$ cat config.mk
export PLATFORM = asap7
export DESIGN_NAME = calc_sequencer
export DESIGN_NICKNAME = d
export VERILOG_FILES = /design/src/rtl/calc_pkg.sv /design/src/rtl/alu_2bit.sv /design/src/rtl/calc_sequencer.sv
export SDC_FILE = /design/constraint.sdc
export NUM_CORES = 1
export LEC_CHECK = 0
export ABC_AREA = 1
export BUFFER_PORTS_ARGS = -buffer_cell BUFx4_ASAP7_75t_R
export CORE_MARGIN = 1.2
export CORE_UTILIZATION = 30
export CORNER = TC
export CTS_CLUSTER_DIAMETER = 50
export DETAILED_ROUTE_END_ITERATION = 12
export PLACE_DENSITY_LB_ADDON = 0.3
export SYNTH_ARGS = -nofsm -noshare
export SYNTH_HDL_FRONTEND = slang
export SYNTH_SLANG_ARGS = --single-unit
$ cat constraint.sdc
# times in ps, capacitances in fF
create_clock -name clk -period 320 [get_ports clk]
set_input_delay 48 -clock clk [delete_from_list [all_inputs] [get_ports clk]]
set_output_delay 48 -clock clk [all_outputs]
set_load 3 [all_outputs]
$ cat src/rtl/calc_pkg.sv
// Shared encodings for the 2-bit calculator key sequencer and its ALU.
package calc_pkg;

  localparam int unsigned KEY_W   = 2;
  localparam int unsigned OPND_W  = 2;
  localparam int unsigned RES_W   = 4;
  localparam int unsigned STATE_W = 3;

  localparam logic [KEY_W-1:0] KEY_DIGIT = 2'b00;
  localparam logic [KEY_W-1:0] KEY_OP    = 2'b01;
  localparam logic [KEY_W-1:0] KEY_EQ    = 2'b10;
  localparam logic [KEY_W-1:0] KEY_CLR   = 2'b11;

  localparam logic [OPND_W-1:0] OP_ADD  = 2'b00;
  localparam logic [OPND_W-1:0] OP_SUB  = 2'b01;
  localparam logic [OPND_W-1:0] OP_MUL  = 2'b10;
  localparam logic [OPND_W-1:0] OP_RSVD = 2'b11;

  localparam logic [STATE_W-1:0] ST_A    = 3'd0;
  localparam logic [STATE_W-1:0] ST_OP   = 3'd1;
  localparam logic [STATE_W-1:0] ST_B    = 3'd2;
  localparam logic [STATE_W-1:0] ST_EQ   = 3'd3;
  localparam logic [STATE_W-1:0] ST_EXEC = 3'd4;
  localparam logic [STATE_W-1:0] ST_DONE = 3'd5;

  typedef enum logic [STATE_W-1:0] {
    S_A    = ST_A,
    S_OP   = ST_OP,
    S_B    = ST_B,
    S_EQ   = ST_EQ,
    S_EXEC = ST_EXEC,
    S_DONE = ST_DONE
  } state_e;

endpackage

$ cat src/rtl/alu_2bit.sv
// Combinational 2-bit ALU: add, sign-extended subtract, multiply with a status bit.
module alu_2bit
  import calc_pkg::*;
(
  input  logic [OPND_W-1:0] a_i,
  input  logic [OPND_W-1:0] b_i,
  input  logic [OPND_W-1:0] op_i,
  output logic [RES_W-1:0]  result_o,
  output logic              status_o
);

  logic [RES_W:0]   sum;
  logic [RES_W-1:0] a_ext;
  logic [RES_W-1:0] b_ext;

  assign a_ext = RES_W'(a_i);
  assign b_ext = RES_W'(b_i);
  assign sum   = (RES_W+1)'(a_ext) + (RES_W+1)'(b_ext);

  always_comb begin
    result_o = '0;
    status_o = 1'b0;
    case (op_i)
      OP_ADD: begin
        result_o = sum[RES_W-1:0];
        status_o = sum[RES_W];
      end
      // Two's-complement wrap of the 4-bit difference gives the sign extension.
      OP_SUB: begin
        result_o = a_ext - b_ext;
        status_o = (b_i > a_i);
      end
      OP_MUL: begin
        result_o = a_ext * b_ext;
        status_o = result_o[RES_W-1];
      end
      default: begin
        result_o = '0;
        status_o = 1'b0;
      end
    endcase
  end

endmodule

$ cat src/rtl/calc_sequencer.sv
// Key-entry sequencer: assembles A, op, B from key events and runs one ALU op on equals.
module calc_sequencer
  import calc_pkg::*;
(
  input  logic              clk,
  input  logic              rst,
  input  logic              key_valid,
  output logic              key_ready,
  input  logic [KEY_W-1:0]  key_kind,
  input  logic [KEY_W-1:0]  key_val,
  output logic [OPND_W-1:0] opnd_a,
  output logic [OPND_W-1:0] opnd_b,
  output logic [OPND_W-1:0] opnd_op,
  output logic [RES_W-1:0]  result,
  output logic              status,
  output logic              result_valid,
  output logic              err
);

  state_e            state_q;
  logic [OPND_W-1:0] a_q;
  logic [OPND_W-1:0] b_q;
  logic [OPND_W-1:0] op_q;
  logic [RES_W-1:0]  result_q;
  logic              status_q;
  logic              valid_q;
  logic              err_q;
  logic [RES_W-1:0]  alu_result;
  logic              alu_status;
  logic              key_acc;

  alu_2bit u_alu (
    .a_i      (a_q),
    .b_i      (b_q),
    .op_i     (op_q),
    .result_o (alu_result),
    .status_o (alu_status)
  );

  assign key_ready = (state_q != S_EXEC);
  assign key_acc   = key_valid && key_ready;

  always_ff @(posedge clk or posedge rst) begin
    if (rst) begin
      state_q  <= S_A;
      a_q      <= '0;
      b_q      <= '0;
      op_q     <= '0;
      result_q <= '0;
      status_q <= 1'b0;
      valid_q  <= 1'b0;
      err_q    <= 1'b0;
    end else if (state_q == S_EXEC) begin
      result_q <= alu_result;
      status_q <= alu_status;
      valid_q  <= 1'b1;
      state_q  <= S_DONE;
    end else if (key_acc) begin
      if (key_kind == KEY_CLR) begin
        state_q  <= S_A;
        a_q      <= '0;
        b_q      <= '0;
        op_q     <= '0;
        result_q <= '0;
        status_q <= 1'b0;
        valid_q  <= 1'b0;
        err_q    <= 1'b0;
      end else begin
        case (state_q)
          S_A: begin
            if (key_kind == KEY_DIGIT) begin
              a_q     <= key_val;
              state_q <= S_OP;
            end else begin
              err_q <= 1'b1;
            end
          end
          S_OP, S_B: begin
            if (key_kind == KEY_DIGIT) begin
              if (state_q == S_OP) begin
                a_q <= key_val;
              end else begin
                b_q     <= key_val;
                state_q <= S_EQ;
              end
            end else if (key_kind == KEY_OP && key_val != OP_RSVD) begin
              op_q    <= key_val;
              state_q <= S_B;
            end else begin
              err_q <= 1'b1;
            end
          end
          S_EQ: begin
            if (key_kind == KEY_DIGIT) begin
              b_q <= key_val;
            end else if (key_kind == KEY_EQ) begin
              state_q <= S_EXEC;
            end else begin
              err_q <= 1'b1;
            end
          end
          // A new digit starts the next calculation; B and op carry over.
          S_DONE: begin
            if (key_kind == KEY_DIGIT) begin
              a_q      <= key_val;
              result_q <= '0;
              status_q <= 1'b0;
              valid_q  <= 1'b0;
              state_q  <= S_OP;
            end else if (key_kind == KEY_EQ) begin
              state_q <= S_EXEC;
            end else begin
              err_q <= 1'b1;
            end
          end
          default: state_q <= S_A;
        endcase
      end
    end
  end

  assign opnd_a       = a_q;
  assign opnd_b       = b_q;
  assign opnd_op      = op_q;
  assign result       = result_q;
  assign status       = status_q;
  assign result_valid = valid_q;
  assign err          = err_q;

endmodule

==> impl_results.html <==
<table>
<tr><th>Metric</th><th>Value</th></tr>
<tr><th colspan="2">STA</th></tr>
<tr><td>Fmax achieved</td><td>between 3000 and 4000 MHz</td></tr>
<tr><td>Final clock period utilization by the worst path</td><td>between 90% and 100%</td></tr>
<tr><td>Post-layout min period</td><td>slightly above 300 ps</td></tr>
<tr><td>Measured slew at the worst slew-check pin</td><td>about 140 ps</td></tr>
<tr><td>Worst slew margin</td><td>a little under three fifths</td></tr>
<tr><td>Unrepaired setup endpoints after global routing</td><td>false</td></tr>
<tr><td>Number of setup violations in the final report</td><td>0</td></tr>
<tr><td>Number of pins exceeding their max-slew limit in the final report</td><td>0</td></tr>
<tr><td>Setup Total Neg Slack</td><td>0 ps</td></tr>
<tr><td>Final-report hold violation count</td><td>0</td></tr>
<tr><td>Setup skew after layout</td><td>approximately 3.3 ps</td></tr>
<tr><th colspan="2">Detailed routing</th></tr>
<tr><td>Iteration-0 DRC Markers</td><td>42</td></tr>
<tr><td>Routed wire per std cell</td><td>roughly 1.5 microns</td></tr>
<tr><td>Vias after detailed routing</td><td>about 1500</td></tr>
<tr><td>M3 routed wirelength</td><td>200 microns</td></tr>
<tr><td>Post-route DRC</td><td>0</td></tr>
<tr><td>Length of routed wiring on M2</td><td>around 170 microns</td></tr>
<tr><td>Router iterations before antenna repair</td><td>2</td></tr>
<tr><td>Vias per cell</td><td>between 5 and 6</td></tr>
<tr><td>ANT nets after route</td><td>0</td></tr>
<tr><td>M4 wire len</td><td>roughly 18 microns</td></tr>
<tr><td>Total detailed-routing wirelength</td><td>slightly above 400 microns</td></tr>
<tr><th colspan="2">Clocking</th></tr>
<tr><td>Number of buffers added for setup after CTS</td><td>0</td></tr>
<tr><td>Clock-pin slew on the worst setup and hold paths</td><td>between 20 and 30 ps</td></tr>
<tr><td>Number of clock buffers inserted by TritonCTS</td><td>3</td></tr>
<tr><td>TritonCTS clock tree</td><td>done</td></tr>
<tr><td>Largest buffer count on any clock path</td><td>2</td></tr>
<tr><td>Sinks on the clock net</td><td>15</td></tr>
<tr><td>Cell chosen for the clock root</td><td>BUFx2_ASAP7_75t_R</td></tr>
<tr><td>Clock Latency Late Sink</td><td>between 40 and 50 ps</td></tr>
<tr><td>Total of cells resized after clock tree synthesis</td><td>0</td></tr>
<tr><td>H-tree depth reported by CTS</td><td>1</td></tr>
<tr><td>Cts hold-fix bufs</td><td>0</td></tr>
<tr><th colspan="2">Final layout</th></tr>
<tr><td>Synthesis-to-layout area growth</td><td>19.2%</td></tr>
<tr><td>Area taken by flip-flops and latches</td><td>~5.7 sq um</td></tr>
<tr><td>Share of post-route cells with drive strength above 1</td><td>23.5%</td></tr>
<tr><td>Area occupied by multi-input gates</td><td>approximately 14 sq um</td></tr>
<tr><td>Fill cell total of the finished layout</td><td>372</td></tr>
<tr><td>Net count of the finished layout</td><td>between 200 and 250</td></tr>
<tr><td>Count of inserted antenna diode cells</td><td>0</td></tr>
<tr><th colspan="2">Worst setup path</th></tr>
<tr><td>Worst Path Required</td><td>around 270 ps</td></tr>
<tr><td>Crit-path cells</td><td>AND2x4 -&gt; NAND2x2 -&gt; BUFx4</td></tr>
<tr><td>Critical register-to-register path startpoint</td><td>state_q[0]$_DFFE_PP0P_</td></tr>
<tr><td>Crit. Startpoint</td><td>state_q[0]$_DFFE_PP0P_</td></tr>
<tr><td>Slowest CP cell</td><td>DFFASRHQNx1_ASAP7_75t_R</td></tr>
<tr><td>Setup slack of the most critical reg-to-reg path</td><td>approximately 42 ps</td></tr>
<tr><td>WP buf/inv</td><td>1</td></tr>
<tr><td>Critical path capture point type</td><td>output port</td></tr>
<tr><td>Longest individual stage delay on the worst path</td><td>101 ps</td></tr>
<tr><td>Top Family by Delay on Critical Path</td><td>flip-flops</td></tr>
<tr><td>Critical path class</td><td>reg -&gt; out</td></tr>
<tr><td>Crit path launch type</td><td>flip-flop</td></tr>
<tr><td>Crit path DAT</td><td>255 ps</td></tr>
<tr><td>Number of cells on the worst reg-to-reg path</td><td>6</td></tr>
<tr><td>Capturing element of the worst setup path</td><td>key_ready</td></tr>
<tr><td>Maximum net fanout on the critical path</td><td>8</td></tr>
<tr><td>End of the worst register-to-register path</td><td>opnd_b[0]$_DFFE_PP0P_</td></tr>
<tr><td>Cell count along the critical path</td><td>3</td></tr>
<tr><th colspan="2">Logic synthesis</th></tr>
<tr><td>Mean area per synthesized cell</td><td>~0.12 sq um</td></tr>
<tr><td>Number of warnings issued by yosys</td><td>1</td></tr>
<tr><td>Total of flip-flops plus latches after synthesis</td><td>15</td></tr>
<tr><td>Synth Flop Type</td><td>DFFASRHQNx1_ASAP7_75t_R</td></tr>
<tr><td>Async S/R FF share, synth</td><td>100%</td></tr>
<tr><td>Most frequent cells after synthesis</td><td>OAI21x1_ASAP7_75t_R (37), NAND2x1_ASAP7_75t_R (27), INVx1_ASAP7_75t_R (23)</td></tr>
<tr><td>Cell type with the largest total area after synthesis</td><td>DFFASRHQNx1_ASAP7_75t_R</td></tr>
<tr><td>Synth unique cells</td><td>27</td></tr>
<tr><td>Most common cell in the synthesized netlist</td><td>OAI21x1_ASAP7_75t_R</td></tr>
<tr><td>Post-synthesis instance total</td><td>roughly 180</td></tr>
<tr><td>Seq/Total Area, Yosys</td><td>between 20% and 30%</td></tr>
<tr><td>Main area contributors after synthesis</td><td>DFFASRHQNx1_ASAP7_75t_R (26%), OAI21x1_ASAP7_75t_R (20%), NAND2x1_ASAP7_75t_R (11%)</td></tr>
<tr><td>Cell area after technology mapping</td><td>approximately 22 sq um</td></tr>
<tr><td>Fraction of post-synthesis cell area in the top cell type by area</td><td>about a quarter</td></tr>
<tr><th colspan="2">Job</th></tr>
<tr><td>Count of max-cap constraint violations</td><td>0</td></tr>
<tr><th colspan="2">Pwr</th></tr>
<tr><td>Power Total</td><td>0.000504 W</td></tr>
<tr><td>Leak</td><td>roughly 18 nW</td></tr>
<tr><td>Largest voltage drop on the vdd net</td><td>about 0.0041 V</td></tr>
<tr><td>Power Density</td><td>19200 mW/mm^2</td></tr>
<tr><th colspan="2">Placement</th></tr>
<tr><td>Final weighted congestion in routability-driven placement</td><td>~0.55</td></tr>
<tr><td>Final HPWL from detailed placement</td><td>344 microns</td></tr>
<tr><td>Count of buffers from port buffering</td><td>20</td></tr>
<tr><th colspan="2">Floorplan</th></tr>
<tr><td>Floorplan core area</td><td>71.0 sq um</td></tr>
<tr><td>Die Wd</td><td>about 11 microns</td></tr>
<tr><td>I/O Pins</td><td>21</td></tr>
<tr><td>Number of placement rows</td><td>31</td></tr>
<tr><td>Floorplan die height</td><td>11.0 microns</td></tr>
<tr><td>Initial Utilization</td><td>31.0%</td></tr>
<tr><td>Die outline area</td><td>roughly 120 sq um</td></tr>
<tr><th colspan="2">Global routing</th></tr>
<tr><td>Via count of the first global-routing pass</td><td>1417</td></tr>
<tr><td>Pin count of the biggest net entering global routing</td><td>16</td></tr>
<tr><td>Overall Global Routing Usage</td><td>4.33%</td></tr>
<tr><td>Total gr overflow</td><td>0</td></tr>
<tr><td>Wire length of the first global-routing pass</td><td>679 microns</td></tr>
<tr><th colspan="2">Worst hold path</th></tr>
<tr><td>Worst hold-check path type</td><td>in -&gt; reg</td></tr>
<tr><td>Hold Path Depth</td><td>3</td></tr>
<tr><th colspan="2">Outcome</th></tr>
<tr><td>Status</td><td>complete, no violations</td></tr>
</table>
## kinds of logic (layout without fill, tap and decap cells)
kind of cell	Yosys count	after routing	synth area share, %
simple gates	74	74	35.1
compound gates	50	50	25.8
buf+inv	34	54	9.22
flops	15	15	25.9
xor+xnor	4	4	2.92
fa+ha+maj	1	1	0.928
other cells	1	15	0.199
## metal layers
metal	vias up	share of wire, %	track usage (%)
M1	620	-	-
M2	842	42	10.5
M3	52	50	8.21
M4	12	4.5	0.827
M5	0	3.2	1.51
M6	0	0	0
M7	-	0	0
## sequential cells by signal (all words and copies together) (netlist names)
register      cells
opnd_a            2
opnd_b            2
err               1
result            4
result_valid      1
opnd_op           2
state_q           3
## how the worst min path moves through the flow
stage                                  to             startpoint
global placement    result[1]$_DFFE_PP0P_  result[1]$_DFFE_PP0P_
detailed placement  result[2]$_DFFE_PP0P_  result[2]$_DFFE_PP0P_
global route        opnd_a[0]$_DFFE_PP0P_             key_val[0]
CTS                 opnd_a[0]$_DFFE_PP0P_             key_val[0]
finish              opnd_a[0]$_DFFE_PP0P_             key_val[0]
floorplan           result[0]$_DFFE_PP0P_  result[0]$_DFFE_PP0P_
## where the power goes
part,internal (W),switching (W),total [W]
registers,0.0000847,0.0000357,0.000120
logic,0.000138,0.000214,0.000352
clock network,0.0000127,0.0000183,0.0000310
total,0.000236,0.000268,0.000504
## cells in the final DEF (no fill, tap or decap), drive strengths merged, types with 2 or more instances in the layout
cell | synthesis | final
TIEHI | 1 | 15
NOR3 | 2 | 2
XOR2 | 3 | 3
BUF | 6 | 26
AND3 | 4 | 4
NAND3 | 6 | 6
NOR2 | 21 | 21
DFFASRHQN | 15 | 15
OAI21 | 37 | 37
AND2 | 3 | 3
INV | 28 | 28
AOI21 | 7 | 7
NAND2 | 31 | 31
OR3 | 6 | 6
AO21 | 5 | 5
## layout make-up
type                            instances  share of cell area, %
Tap cell                               62                   6.90
Timing Repair Buffer                   22                   8.45
Inverter                               28                   5.06
Multi-Input combinational cell        129                   54.3
Sequential cell                        15                   21.7
Tie cell                               15                   2.50
Clock buffer                            4                   1.11
## metrics by stage
step           cells  utilization, %  hold WS, ps  area (sq um)  setup WS, ps
6_report         275            36.9         39.9          26.2          17.4
5_1_grt          275            36.9         39.2          26.2          4.16
4_1_cts          275            36.9         38.4          26.2          14.6
3_5_place_dp     271            36.5         57.1          25.9          38.7
3_3_place_gp     271            36.5         56.5          25.9          40.2
2_1_floorplan    193               -         54.8          22.6          59.3
## tightest hold or removal path, cell delays in order
cell                 delay, ps
BUFx4_ASAP7_75t_R           23
NAND2x1_ASAP7_75t_R         20
OAI21x1_ASAP7_75t_R         11
Power figures use the tool's default switching activity.
